**config.mk**
```make
export PLATFORM = ihp-sg13g2
export DESIGN_NAME = mm_cmd_scheduler
export DESIGN_NICKNAME = d
export VERILOG_FILES = /design/src/rtl/mm_sched_pkg.sv /design/src/rtl/mm_rr_arbiter.sv /design/src/rtl/mm_cmd_scheduler.sv
export SDC_FILE = /design/constraint.sdc
export NUM_CORES = 1
export LEC_CHECK = 0
export BUFFER_PORTS_ARGS = -buffer_cell sg13g2_buf_1
export CELL_PAD_IN_SITES_DETAIL_PLACEMENT = 1
export CELL_PAD_IN_SITES_GLOBAL_PLACEMENT = 1
export CORE_UTILIZATION = 38
export CTS_CLUSTER_SIZE = 8
export DETAILED_ROUTE_END_ITERATION = 8
export GPL_TIMING_DRIVEN = 0
export PLACE_DENSITY_LB_ADDON = 0.1
export SLEW_MARGIN = 20
export SYNTH_ARGS = -nofsm -noshare
export SYNTH_HDL_FRONTEND = slang
export SYNTH_SLANG_ARGS = --single-unit
```
**constraint.sdc**
```tcl
create_clock -name clock_i -period 3.4 [get_ports clock_i]
set_input_delay 0.17 -clock clock_i [delete_from_list [all_inputs] [get_ports clock_i]]
set_output_delay 0.17 -clock clock_i [all_outputs]
set_load 0.05 [all_outputs]
```
**src/rtl/mm_sched_pkg.sv**
```systemverilog
// rtl/mm_sched_pkg.sv - shared FSM encoding and TPM constants for mm_cmd_scheduler
package mm_sched_pkg;

  localparam logic [1:0] ST_IDLE   = 2'd0;
  localparam logic [1:0] ST_STROBE = 2'd1;
  localparam logic [1:0] ST_SETTLE = 2'd2;
  localparam logic [1:0] ST_RESP   = 2'd3;

  localparam logic [31:0] CC_GET_TEST_RESULT = 32'h0000017C;
  localparam logic [31:0] CC_GET_CAPABILITY  = 32'h0000017A;
  localparam logic [31:0] RC_FAILURE         = 32'h00000101;
  localparam logic [2:0]  OPSTATE_FAILURE    = 3'b101;

  // Commands the TPM must still execute while in failure mode.
  function automatic logic fail_exempt(input logic [31:0] cc);
    return (cc == CC_GET_TEST_RESULT) || (cc == CC_GET_CAPABILITY);
  endfunction

endpackage

```
**src/rtl/mm_rr_arbiter.sv**
```systemverilog
// rtl/mm_rr_arbiter.sv - combinational round-robin grant, searching upward from ptr_i with wrap
module mm_rr_arbiter #(
  parameter int NUM_REQ = 4
) (
  input  logic [NUM_REQ-1:0]         req_i,
  input  logic [$clog2(NUM_REQ)-1:0] ptr_i,
  output logic [NUM_REQ-1:0]         gnt_o,
  output logic [$clog2(NUM_REQ)-1:0] idx_o,
  output logic                       any_o
);

  localparam int IW = $clog2(NUM_REQ);

  logic [IW-1:0] k;

  always_comb begin
    gnt_o = '0;
    idx_o = '0;
    any_o = 1'b0;
    k     = '0;
    for (int i = 0; i < NUM_REQ; i++) begin
      k = IW'((int'(ptr_i) + i) % NUM_REQ);
      if (!any_o && req_i[k]) begin
        any_o    = 1'b1;
        gnt_o[k] = 1'b1;
        idx_o    = k;
      end
    end
  end

endmodule

```
**src/rtl/mm_cmd_scheduler.sv**
```systemverilog
// rtl/mm_cmd_scheduler.sv - arbitrates requesters onto the management_module command port
// Optional failure-mode gating is enabled with `define MM_SCHED_FAILGATE_EN.
module mm_cmd_scheduler
  import mm_sched_pkg::*;
#(
  parameter int NUM_REQ    = 4,
  parameter int START_CYC  = 2,
  parameter int SETTLE_CYC = 2
) (
  input  logic                       clock_i,
  input  logic                       reset_i,
  input  logic [NUM_REQ-1:0]         req_valid_i,
  input  logic [NUM_REQ*32-1:0]      req_cc_i,
  input  logic [NUM_REQ*33-1:0]      req_param_i,
  input  logic [NUM_REQ*8-1:0]       req_locality_i,
  output logic [NUM_REQ-1:0]         req_ready_o,
  output logic                       resp_valid_o,
  output logic [$clog2(NUM_REQ)-1:0] resp_id_o,
  output logic [31:0]                resp_rc_o,
  input  logic                       resp_ready_i,
  output logic                       mm_keyStart_n_o,
  output logic [31:0]                mm_cc_o,
  output logic [32:0]                mm_param_o,
  output logic [7:0]                 mm_locality_o,
  input  logic [31:0]                mm_rc_i,
  input  logic [2:0]                 mm_op_state_i,
  output logic                       busy_o
);

  localparam int IW = $clog2(NUM_REQ);
  localparam logic [15:0] START_LAST  = 16'(START_CYC - 1);
  localparam logic [15:0] SETTLE_LAST = 16'(SETTLE_CYC - 1);

  logic [1:0]         state_q, state_d;
  logic [15:0]        cnt_q, cnt_d;
  logic [IW-1:0]      ptr_q, ptr_d;
  logic [IW-1:0]      gnt_q, gnt_d;
  logic [NUM_REQ-1:0] ready_q, ready_d;
  logic               rvalid_q, rvalid_d;
  logic [IW-1:0]      rid_q, rid_d;
  logic [31:0]        rc_q, rc_d;
  logic               key_n_q, key_n_d;
  logic [31:0]        cc_q, cc_d;
  logic [32:0]        param_q, param_d;
  logic [7:0]         loc_q, loc_d;

  logic [NUM_REQ-1:0] arb_gnt;
  logic [IW-1:0]      arb_idx;
  logic               arb_any;
  logic [31:0]        sel_cc;
  logic [32:0]        sel_param;
  logic [7:0]         sel_loc;
  logic               blocked;

  mm_rr_arbiter #(.NUM_REQ(NUM_REQ)) u_arb (
    .req_i (req_valid_i),
    .ptr_i (ptr_q),
    .gnt_o (arb_gnt),
    .idx_o (arb_idx),
    .any_o (arb_any)
  );

  assign sel_cc    = req_cc_i[arb_idx*32 +: 32];
  assign sel_param = req_param_i[arb_idx*33 +: 33];
  assign sel_loc   = req_locality_i[arb_idx*8 +: 8];

`ifdef MM_SCHED_FAILGATE_EN
  assign blocked = (mm_op_state_i == OPSTATE_FAILURE) && !fail_exempt(sel_cc);
`else
  logic unused_op_state;
  assign unused_op_state = ^mm_op_state_i;
  assign blocked = 1'b0;
`endif

  always_comb begin
    state_d  = state_q;
    cnt_d    = cnt_q;
    ptr_d    = ptr_q;
    gnt_d    = gnt_q;
    ready_d  = '0;
    rvalid_d = rvalid_q;
    rid_d    = rid_q;
    rc_d     = rc_q;
    key_n_d  = key_n_q;
    cc_d     = cc_q;
    param_d  = param_q;
    loc_d    = loc_q;
    case (state_q)
      ST_IDLE: begin
        if (arb_any) begin
          ready_d = arb_gnt;
          ptr_d   = IW'((int'(arb_idx) + 1) % NUM_REQ);
          gnt_d   = arb_idx;
          cnt_d   = '0;
          // A blocked command answers immediately and leaves the mm_* port untouched.
          if (blocked) begin
            rvalid_d = 1'b1;
            rid_d    = arb_idx;
            rc_d     = RC_FAILURE;
            state_d  = ST_RESP;
          end else begin
            cc_d    = sel_cc;
            param_d = sel_param;
            loc_d   = sel_loc;
            key_n_d = 1'b0;
            state_d = ST_STROBE;
          end
        end
      end
      ST_STROBE: begin
        if (cnt_q == START_LAST) begin
          key_n_d = 1'b1;
          cnt_d   = '0;
          state_d = ST_SETTLE;
        end else begin
          cnt_d = cnt_q + 16'd1;
        end
      end
      ST_SETTLE: begin
        if (cnt_q == SETTLE_LAST) begin
          rvalid_d = 1'b1;
          rid_d    = gnt_q;
          rc_d     = mm_rc_i;
          state_d  = ST_RESP;
        end else begin
          cnt_d = cnt_q + 16'd1;
        end
      end
      ST_RESP: begin
        if (rvalid_q && resp_ready_i) begin
          rvalid_d = 1'b0;
          state_d  = ST_IDLE;
        end
      end
      default: state_d = ST_IDLE;
    endcase
  end

  always_ff @(posedge clock_i or posedge reset_i) begin
    if (reset_i) begin
      state_q  <= ST_IDLE;
      cnt_q    <= '0;
      ptr_q    <= '0;
      gnt_q    <= '0;
      ready_q  <= '0;
      rvalid_q <= 1'b0;
      rid_q    <= '0;
      rc_q     <= '0;
      key_n_q  <= 1'b1;
      cc_q     <= '0;
      param_q  <= '0;
      loc_q    <= '0;
    end else begin
      state_q  <= state_d;
      cnt_q    <= cnt_d;
      ptr_q    <= ptr_d;
      gnt_q    <= gnt_d;
      ready_q  <= ready_d;
      rvalid_q <= rvalid_d;
      rid_q    <= rid_d;
      rc_q     <= rc_d;
      key_n_q  <= key_n_d;
      cc_q     <= cc_d;
      param_q  <= param_d;
      loc_q    <= loc_d;
    end
  end

  assign req_ready_o     = ready_q;
  assign resp_valid_o    = rvalid_q;
  assign resp_id_o       = rid_q;
  assign resp_rc_o       = rc_q;
  assign mm_keyStart_n_o = key_n_q;
  assign mm_cc_o         = cc_q;
  assign mm_param_o      = param_q;
  assign mm_locality_o   = loc_q;
  assign busy_o          = (state_q != ST_IDLE);

endmodule

```
# Yosys cells after proc, flatten, opt, wreduce, memory -nomap -nowiden
# Cells that the tools add are included.
[classes]
n_addsub = 5
multipliers = 1
order_cmp = 8
eq_ne = 9
shifts = 3
muxes = 44
n_bitwise = 3
reduce_logical = 22
[ops]
columns = ["op", "n"]
rows = [
  ["variable part select 132 x 9 -> 33 bit", 1],
  ["variable part select 128 x 8 -> 32 bit", 1],
  ["2-to-1 mux 16 bit", 3],
  ["case mux 16 bit (3 select lines)", 1],
  ["variable part select 32 x 6 -> 8 bit", 1],
  ["2-to-1 mux 4 bit", 6],
  ["adder 16 x 1 -> 16 bit, second input constant", 1],
  ["equality test 16 x 1 -> 1 bit, second input constant", 1],
  ["2-to-1 mux 2 bit", 8],
  ["2-to-1 mux 1 bit", 15],
  ["< comparator 2 x 3 -> 1 bit, second input constant", 4],
  ["bitwise OR 4 bit", 3],
  ["!= test 2 bit, second input constant", 5],
  ["AND reduction 3 bit", 3],
  ["binary-select mux 1 bit (select 2 bit)", 4],
  ["demux 1 bit (select 2 bit)", 4],
  [">= comparator 2 x 1 -> 1 bit, second input constant", 4],
  ["logical AND 1 bit", 8],
  ["multiplier 2 x 6 -> 8 bit, second input constant", 1],
  ["case mux 2 bit (4 select lines)", 1],
  ["nonzero test 2 bit", 3],
  ["adder 2 x 1 -> 2 bit, second input constant", 2],
  ["adder 2 bit, second input constant", 2],
  ["equality test 2 bit, second input constant", 2],
  ["7 further kinds", 11],
]
[word_totals]
reg_bits = 135
in_bits = 334
output_inout_bits = 114
wordCells = 107

# Logic depth before layout (Yosys ltp)
# Gate-level depths: netlist of run 1.
[depth]
ltp_word = 14
mapped_depth = 11
mapped_depth_nobuf = 5

# Hierarchy
# From an unflattened synthesis of run 1, not the netlist that was laid out.
[hier_totals]
cells_unflattened = 513
hier_area_um2 = 13500.8
[modules_own_cells]
columns = ["module", "instances", "cells_per_inst", "area_per_inst_um2", "seq_area_each_um2"]
rows = [
  ["mm_cmd_scheduler", 1, 482, 13197.8, 6613.5],
  ["mm_rr_arbiter", 1, 31, 303.0, 0.0],
]

# Worst setup path before layout of run 1
# OpenSTA, ideal clock, no wires.
[synth_timing]
kind = "in2reg"
start = "input req_valid_i[2]"
end = "register cc_q[0] (netlist: mm_cc_o[0])"
setup_ns = 0.132
arrival_time_ns = 1.131
required_ns = 3.268
setup_slack_ns = 2.137
stages = 11
path_buffers = 6
cell_sequence = "buf_4 -> nor4_2 -> buf_8 -> nand2b_2 -> buf_8 -> or3_1 -> buf_8 -> buf_16 -> buf_16 -> a21o_1 -> nand4_1"
[synth_via]
elab_chain_cells = 13
word_cells_on_any_way = 24
classes_between = "shift (1); mux (16); reduce/logical (7)"
[synth_lines]
columns = ["item", "line", "rtl"]
rows = [
  ["start: declaration", "mm_cmd_scheduler.sv:12", "input logic [NUM_REQ-1:0] req_valid_i,"],
  ["binary-select mux 1 bit (select 2 bit)", "mm_rr_arbiter.sv:23", "if (!any_o && req_i[k]) begin"],
  ["2-to-1 mux 1 bit (implied by the code)", "mm_rr_arbiter.sv:23", ""],
  ["2-to-1 mux 1 bit", "mm_rr_arbiter.sv:23", ""],
  ["zero test 1 bit", "mm_rr_arbiter.sv:23", ""],
  ["logical AND 1 bit", "mm_rr_arbiter.sv:23", ""],
  ["2-to-1 mux 1 bit", "mm_rr_arbiter.sv:23", ""],
  ["zero test 1 bit", "mm_rr_arbiter.sv:23", ""],
  ["logical AND 1 bit", "mm_rr_arbiter.sv:23", ""],
  ["2-to-1 mux 1 bit", "mm_rr_arbiter.sv:23", ""],
  ["zero test 1 bit", "mm_rr_arbiter.sv:23", ""],
  ["logical AND 1 bit", "mm_rr_arbiter.sv:23", ""],
  ["2-to-1 mux 2 bit or 2-to-1 mux 1 bit (tied branches)", "mm_rr_arbiter.sv:23", ""],
  ["variable part select 128 x 8 -> 32 bit or AND reduction 2 bit (tied branches)", "-", ""],
  ["end signal: assignment", "mm_cmd_scheduler.sv:150", "cc_q <= '0;"],
  ["end signal: assignment", "mm_cmd_scheduler.sv:163", "cc_q <= cc_d;"],
  ["end: declaration", "mm_cmd_scheduler.sv:43", "logic [31:0] cc_q, cc_d;"],
]
# Parallel ways exist; a longest one is shown, timed or not. The select of a mux whose other input is x is not followed.
# A chain may end at the register's enable or synchronous reset.

# Worst setup path in the final report of run 1
[layout_timing]
start = "input req_valid_i[3]"
end = "register cc_q[31] (netlist: mm_cc_o[31])"
# The elaborated chain is that of the path after synthesis.

==> metrics.cfg, run 1 <==
[outcome]
status=finished with violations
violations=fanout limit

[cts]
cts_root_buffer=buf_8
cts_tree=built
cts_sinks=135
cts_inserted_buffers=49
cts-htree-levels=5
clk_pin_slew_ns=0.03
clock_latency_ns=0.38
ctsResizeCount=0
postCtsSetupBuffers=0
clk_path_buf_depth=3

[yosys]
synth-xor-area-share=0.00488
synth.top_cell.area_share=0.370
synth_seq_cells=135
syn_nets=1548
muxShareOfSynthArea=0.0386
seq_area_frac_synth=0.370
synth_ff_type=dfrbpq_1
synth.distinct_cells=34
synth-simple-area-share=0.320
synth_comb_area_leader=simple AND/OR/NAND/NOR gates
yosys_warnings=1
syn_area_per_cell_um2=14.7
postSynthCellCount=1214
syn_area_um2=17900
synth_area_leaders=dfrbpq_1, nand4_1, a221oi_1
synth_compound_area_frac=0.138
yosys.area.top_type=dfrbpq_1

[route]
drc_errors=0
wl_metal2_um=36600
drt.antenna.violating_nets=0
highest-signal-layer=Metal5
first_pass_iters=5
metal3_length_um=33400
routed_wirelength_um=73500
vias=12800
drt_iter0_drc=950
via_per_inst=6.72
routed-wl-metal4_um=3470
wire_per_inst_um=38.6

[timing]
hold_viol=0
min_period_over_period=0.678
grt_setup_unrepaired=false
slew_headroom=0.831
finalSetupViolCount=0
finalCriticalPeriod_ns=2.31
clock_skew_ns=0.0161
drv_fanout=1
max_freq_mhz=434
tightest_slew_ns=0.423
slew_viol_final=0
tns_ns=0

[critical_path]
critPathBufInv=10
cp_data_arrival_time_ns=2.54
cp-start-kind=input pin
critPathRequiredTime_ns=3.63
max_stage_delay_ns=0.38
r2r_slack_ns=1.44
crit_path_end_kind=register
crit_type=in -> reg
crit_family=buffers and inverters
cp-startpoint=req_valid_i[3]
critPathSlowestCell=dlygate4sd3_1
crit_path_cell_trace=dlygate4sd3_1, buf_8, nor4_2, buf_8, buf_1, nand2b_2, buf_8, or3_1, buf_8, buf_16, buf_1, buf_16, buf_1, a21o_1, nand4_1
worstReg2RegStart=ptr_q[1]
critPathMaxFanout=8
path_common_cell=buf_8

[placed_design]
hpwl_um=58500
place_congestion=0.604
portBuffers=440

[job]
cap_violations=0

[layout]
nets=2235
diodes=0
layout-drive-gt1-share=0.0682
areaGrowthSynthToFinish_pct=36.2

[pwr]
vdd_drop_max_uv=5390
power.share.clock=0.398
powerDensity_nw_per_um2=213
switching_share=0.244
power.net_switching_mw=1.27
power_frac_seq=0.440
p_leak_nw=1290
p_total_mw=5.19
intPower_mw=3.92
p_comb_frac=0.163

[grt]
grt_pass1_vias=13100
grt_max_degree=17
grt_overflow=0
grt_pass1_wl_um=106000
antenna_found_initial=0
grt_usage=0.149

[floorplan]
initial_utilization=0.390
rows=56
tap_cells=0
fp.dieW_um=252
io_pins=448
core_um2=45800
dieHeight_um=252
dieArea_um2=63400

[min_path]
min_from=req_param_i[12]
min_path_type=in -> reg

==> kinds of logic after synthesis <==
group	count (synthesis)
xor gates and xnor gates	6
muxes	38
buffers and inverters	244
AOI/OAI and AO/OA	194
DFF	135
and+or+nand+nor	597
==> worst min-delay path, cell delays in order <==
cell     delay (ns)
buf_1          0.05
nand4_1        0.04
nand4_1        0.09
==> power by group through the flow <==
stage | Sequential, mW | Clock, mW | Combinational, mW
floorplan | 2.45 | 0 | 0.312
global placement | 2.31 | 0 | 0.737
detailed placement | 2.30 | 0 | 0.807
CTS | 2.28 | 2.06 | 0.835
global route | 2.29 | 2.15 | 0.911
finish | 2.28 | 2.06 | 0.843
==> synthesized netlist by cell type (4+ instances only) <==
cell	n
mux2_1	38
nor3_1	77
buf_4	15
buf_1	84
a221oi_1	77
nand3_1	6
nand2_1	87
inv_1	87
nor2_1	91
o21ai_1	18
nor2b_1	4
or2_1	5
a21oi_1	20
buf_8	14
nand4_1	296
nor4_1	5
buf_16	7
nand2b_1	6
a21o_1	76
buf_2	36
xor2_1	4
or3_1	7
dfrbpq_1	135
==> sequential cells by signal (all words and copies together) (netlist names), 2 cells and up <==
| signal | cells |
|---|---|
| req_ready_o | 4 |
| resp_rc_o | 32 |
| mm_param_o | 33 |
| ptr_q | 2 |
| resp_id_o | 2 |
| state_q | 2 |
| cnt_q | 16 |
| gnt_q | 2 |
| mm_locality_o | 8 |
| mm_cc_o | 32 |
==> worst paths after layout <==
check,end,depth (start not counted)
max,mm_cc_o[31],15
min,mm_param_o[12],3
max reg2reg,mm_param_o[30],12
min reg2reg,gnt_q[0],2
max in group asynchronous,cnt_q[14],6
min in group asynchronous,ptr_q[0],4
==> routing by layer <==
layer | GRT usage | vias to the layer above
Metal1 | - | 6057
Metal2 | 0.366 | 6300
Metal3 | 0.237 | 438
Metal4 | 0.00706 | 4
Metal5 | 0 | -
==> layout make-up <==
type	count	area, um^2
plain buffers	156	1800
clock buffers	49	1500
clock inverters	7	38.1
fillers	3327	21500
inverters	88	481
multi-input cells	835	8960
flip-flops and latches	135	6610
repair buffers	636	4920
==> layout by cell type (no fill, tap or decap), types with 18 or more instances in the layout <==
cell and n:
nand4_1 296, a221oi_1 77, nor3_1 77, dlygate4sd3_1 34, buf_8 47, nand2_1 87
a21oi_1 20, buf_1 686, dfrbpq_1 135, nor2_1 91, a21o_1 76, buf_2 36
buf_16 23, mux2_1 38, inv_1 94, o21ai_1 18
==> timing repair <==
item                                    CTS  global route
hold buffers                             32             2
hold endpoints to repair                 32             2
endpoints found under the setup margin    0             0
==> metrics by stage <==
step / util / area (um^2) / instances / hold WS, ns / setup WS (ns)
after floorplan: - / 17900 / 1214 / 0.263 / 0.716
after global placement: 0.459 / 21000 / 1654 / 0.280 / -0.518
after detailed placement: 0.485 / 22200 / 1816 / 0.292 / 1.14
after CTS: 0.530 / 24300 / 1904 / 0.00112 / 1.12
after global routing: 0.531 / 24300 / 1906 / 0.00331 / 0.984
final: 0.531 / 24300 / 1906 / 0.0226 / 1.09
No activity file was read; power rests on OpenSTA's default activity.
==> inputs of run 2 (changes only) <==
Settings changed: CORE_UTILIZATION 38 to 35.
Clock period 3.4 ns to 1.95 ns, I/O delays scaled along.
==> run 2 against run 1 <==
The run still ends with fanout limit unresolved. Global-route usage about the same. Clock skew shrank 0.0084 ns. Worst hold slack improved by 0.013 ns. Worst setup slack worse by 0.99 ns. Count of clock-buffer cells in the layout unchanged. Die area rose by 7.4%. Final cell count increased by 8.0%. Non-clock buffer count up 152. Highest routed layer unchanged. Via count grew 5.0%. Total power increased by 80%.
==> metrics.cfg, run 2 (synthesis results as in run 1) <==
[cts]
cts_root_buffer=buf_8
cts-htree-levels=5
cts_inserted_buffers=49
cts_sinks=135
clk_path_buf_depth=3
cts_tree=built
clk_pin_slew_ns=0.03
clock_latency_ns=0.38

[job]
cap_violations=0

[critical_path]
r2r_slack_ns=0.10
crit_type=reg -> reg
r2r_cells=12
r2r_end=mm_param_o[4]
critPathRequiredTime_ns=2.19
crit_path_end_kind=register
worstReg2RegStart=ptr_q[1]
cp_data_arrival_time_ns=2.09
cp-startpoint=ptr_q[1]
critPathMaxFanout=8
cp-endpoint=mm_param_o[4]
cp-start-kind=register

[floorplan]
core_um2=50300
rows=59
io_pins=448
fp.dieW_um=261
dieHeight_um=261
tap_cells=0
initial_utilization=0.355
dieArea_um2=68100

[pwr]
intPower_mw=7.00
p_leak_nw=1440
vdd_drop_max_uv=13800
p_comb_frac=0.180
switching_share=0.250
powerDensity_nw_per_um2=348
power_frac_seq=0.426
power.share.clock=0.394
power.net_switching_mw=2.34

[layout]
diodes=0
largest_register_ffs=33
final_cell_mix=buf_1, nand4_1, dlygate4sd3_1
multi_input_area_um2=8960
nets=2387
fillers=3584
layout_commonest_cell=buf_1
fin_util=0.533
final_cells=2058
layout-drive-gt1-share=0.0695
seq_area_um2=6610
areaGrowthSynthToFinish_pct=50.1

[grt]
grt_pass1_wl_um=115000
grt_max_degree=17
grt_overflow=0
grt_usage=0.150
antenna_found_initial=0
grt_pass1_vias=14000

[placed_design]
hpwl_um=59300
portBuffers=440
place_congestion=0.599
dp.cells=1815

[min_path]
min_path_type=in -> reg

[route]
via_per_inst=6.53
drc_errors=0
wire_per_inst_um=38.3
routed_wirelength_um=78900
drt.antenna.violating_nets=0
first_pass_iters=5
drt_iter0_drc=997
vias=13400

[timing]
slew_headroom=0.855
tns_ns=0
min_period_over_period=0.947
tightest_slew_ns=0.363
slew_viol_final=0
max_freq_mhz=542
drv_fanout=1
finalCriticalPeriod_ns=1.85
hold_viol=0
finalSetupViolCount=0
clock_skew_ns=0.00770
hold_slack_ns=0.0353

[outcome]
violations=fanout limit
status=finished with violations

-- run 2: changes by cell type in the layout (fill, tap and decap cells not counted), sizes merged --
cell / previous run / this run
buf: 807 / 810
dlygate4sd3: 34 / 183
-- run 2: stage by stage --
stage | setup WS (ns) | area [um^2] | power, mW
2_1_floorplan | 0.466 | 17900 | 4.81
3_3_place_gp | -0.252 | 21100 | 5.30
3_5_place_dp | -0.363 | 22200 | 5.41
4_1_cts | 0.0248 | 26800 | 9.29
5_1_grt | -0.00348 | 26800 | 9.63
6_report | 0.104 | 26800 | 9.33
-- run 2: routing by layer --
metal   track usage  wire, um  up-vias
Metal5            0       113        -
Metal4       0.0109      4230        6
Metal3        0.234     34900      512
Metal2        0.368     39600     6563
Metal1            -         -     6354
-- run 2: worst min-delay path by stage --
stage	start	end	slack [ns]	cells past startpoint
after floorplan	mm_rc_i[28]	resp_rc_o[28]	0.23	1
after global placement	gnt_q[0]	gnt_q[0]	0.27	2
after detailed placement	req_valid_i[3]	req_ready_o[3]	0.28	2
after CTS	req_valid_i[0]	req_ready_o[2]	0.003	4
after global routing	req_valid_i[2]	req_ready_o[1]	0.02	4
final	req_valid_i[0]	req_ready_o[2]	0.04	4
-- run 2: area by class of cell --
class / count / area share
buffer: 156 / 0.0672
sequential: 135 / 0.247
multi-input combinational: 835 / 0.334
clock buffer: 49 / 0.0561
inverter: 88 / 0.0180
timing repair buffer: 788 / 0.276
clock inverter: 7 / 0.00142
-- run 2: timing repair --
item,4_1_cts,5_1_grt
setup buffers,0,4
endpoints found under the setup margin,62,70
pin swaps,0,1
hold endpoints to repair,111,0
hold buffers,183,0
gates resized for setup,5,8
-- run 2: power by group through the flow --
stage	Clock, mW	Combinational (mW)	Sequential [mW]
2_1_floorplan	0	0.544	4.26
3_3_place_gp	0	1.29	4.01
3_5_place_dp	0	1.41	4.00
4_1_cts	3.67	1.65	3.97
5_1_grt	3.84	1.80	3.99
6_report	3.68	1.68	3.98
-- run 2: worst max-delay path, stage by stage, from the launching register on --
cell and delay [ns]:
dfrbpq_1 0.18, buf_8 0.09, mux2_1 0.14, or2_1 0.07, buf_2 0.08, and3_2 0.13, buf_2 0.09, buf_8 0.08
buf_1 0.22, buf_2 0.17, buf_1 0.20, nand4_1 0.18, nand4_1 0.09
==> inputs of run 3 (changes only) <==
Settings changed: CORE_UTILIZATION 35 to 38.
Clock period 1.95 ns to 2 ns, I/O delays scaled along.
==> run 3 against run 2 <==
First-iteration DRC count grew 34%. Register-to-register slack gained 0.06 ns. Combinational power is essentially flat. Final cell count is essentially flat. The run still ends with fanout limit unresolved. Critical endpoint is now mm_param_o[19]. Highest routed layer unchanged. Critical path depth shrank 1. Die area shrank 6.9%. Design area shrank 0.14%. Fmax grew 0.46%. Critical path type unchanged.
==> metrics.cfg, run 3 (synthesis results as in run 1) <==
[grt]
grt_pass1_vias=14000
grt_max_degree=17
grt_pass1_wl_um=115000
antenna_found_initial=0
grt_overflow=0
grt_usage=0.162

[timing]
finalCriticalPeriod_ns=1.84
hold_viol=0
finalSetupViolCount=0
min_period_over_period=0.919
slew_viol_final=0
slew_headroom=0.860
clock_skew_ns=0.0340
tightest_slew_ns=0.352
grt_setup_unrepaired=false
drv_fanout=1
tns_ns=0
max_freq_mhz=544

[placed_design]
hpwl_um=58600
place_congestion=0.603
portBuffers=440
dp.cells=1818

[layout]
fillers=3224
layout_commonest_cell=buf_1
areaGrowthSynthToFinish_pct=49.9
diodes=0
layout-drive-gt1-share=0.0676
nets=2385
largest_register_ffs=33
final_cells=2056
final_cell_mix=buf_1, nand4_1, dlygate4sd3_1

[cts]
clock_latency_ns=0.39
cts-htree-levels=5
clk_path_buf_depth=3
clk_pin_slew_ns=0.03
cts_tree=built
cts_sinks=135
cts_root_buffer=buf_8
postCtsSetupBuffers=0
cts_inserted_buffers=49

[pwr]
p_total_mw=9.07
powerDensity_nw_per_um2=339
vdd_drop_max_uv=16600
p_leak_nw=1170

[critical_path]
r2r_cells=11
r2r_end=mm_param_o[19]
critPathMaxFanout=8
crit_type=reg -> reg
critPathRequiredTime_ns=2.23
cp-start-kind=register
cp_data_arrival_time_ns=2.07
r2r_slack_ns=0.16
crit_path_end_kind=register
worstReg2RegStart=ptr_q[1]

[route]
wire_per_inst_um=39.2
routed_wirelength_um=80600
vias=13900
drt_iter0_drc=1337
first_pass_iters=5
drc_errors=0
drt.antenna.violating_nets=0
via_per_inst=6.76

[outcome]
violations=fanout limit
status=finished with violations

[job]
cap_violations=0

[floorplan]
dieArea_um2=63400
tap_cells=0
core_um2=45800
fp.dieW_um=252
rows=56
initial_utilization=0.390
dieHeight_um=252
io_pins=448

[min_path]
hold_end=mm_locality_o[3]
min_from=req_locality_i[27]
min_path_type=in -> reg
hold_depth=4

-- run 3: changes by cell type in the layout (fill, tap and decap cells not counted), sizes merged --
cell	before	now
buf	810	809
dlygate4sd3	183	182
-- run 3: worst max-delay path by stage --
stage	end	slack, ns	startpoint
floorplan	cnt_q[0]	0.51	reset_i
finish	mm_param_o[19]	0.16	ptr_q[1]
detailed placement	mm_cc_o[15]	-0.16	req_valid_i[2]
global placement	mm_param_o[31]	-0.20	reset_i
CTS	mm_cc_o[27]	0.05	ptr_q[1]
global route	mm_param_o[19]	0.01	state_q[1]
-- run 3: stage by stage --
| step | instance area (um^2) | worst slack (ns) | utilization | hold WS [ns] |
|---|---|---|---|---|
| floorplan | 17900 | 0.513 | - | 0.229 |
| global placement | 21100 | -0.197 | 0.459 | 0.278 |
| detailed placement | 22200 | -0.163 | 0.485 | 0.284 |
| CTS | 26700 | 0.0494 | 0.582 | 0.0124 |
| global route | 26800 | 0.0133 | 0.584 | 0.00432 |
| finish | 26800 | 0.162 | 0.584 | 0.0410 |
-- run 3: timing repair --
item,in CTS,in global routing
hold buffers,178,4
setup endpoints to repair,0,56
gates resized for setup,0,8
endpoints found under the hold margin,110,3
-- run 3: worst max-delay path, stage by stage (launching register included) --
cell and delay, ns:
dfrbpq_1 0.19, buf_8 0.09, nand2_1 0.09, a221oi_1 0.17
or2_1 0.11, buf_2 0.09, buf_8 0.09, buf_2 0.19
buf_2 0.15, buf_1 0.22, nand4_1 0.20, nand4_1 0.10
-- run 3: power by group --
group | internal [mW] | switching (mW)
logic | 0.619 | 1.03
registers | 3.82 | 0.0609
clock network | 2.38 | 1.16
total | 6.82 | 2.25
-- run 3: layout make-up --
type                       instances  area, um^2  area share
clock buffer                      49        1500      0.0562
sequential                       135        6610       0.247
clock inverter                     7        38.1     0.00142
timing repair buffer             786        7370       0.275
multi-input combinational        835        8960       0.335
inverter                          88         483      0.0180
buffer                           156        1800      0.0673
-- run 3: per-layer routing --
layer,vias up,wire length (um),global-route usage
Metal5,-,124,0
Metal4,19,5980,0.0162
Metal3,709,35300,0.247
Metal2,6816,39200,0.401
Metal1,6358,-,-
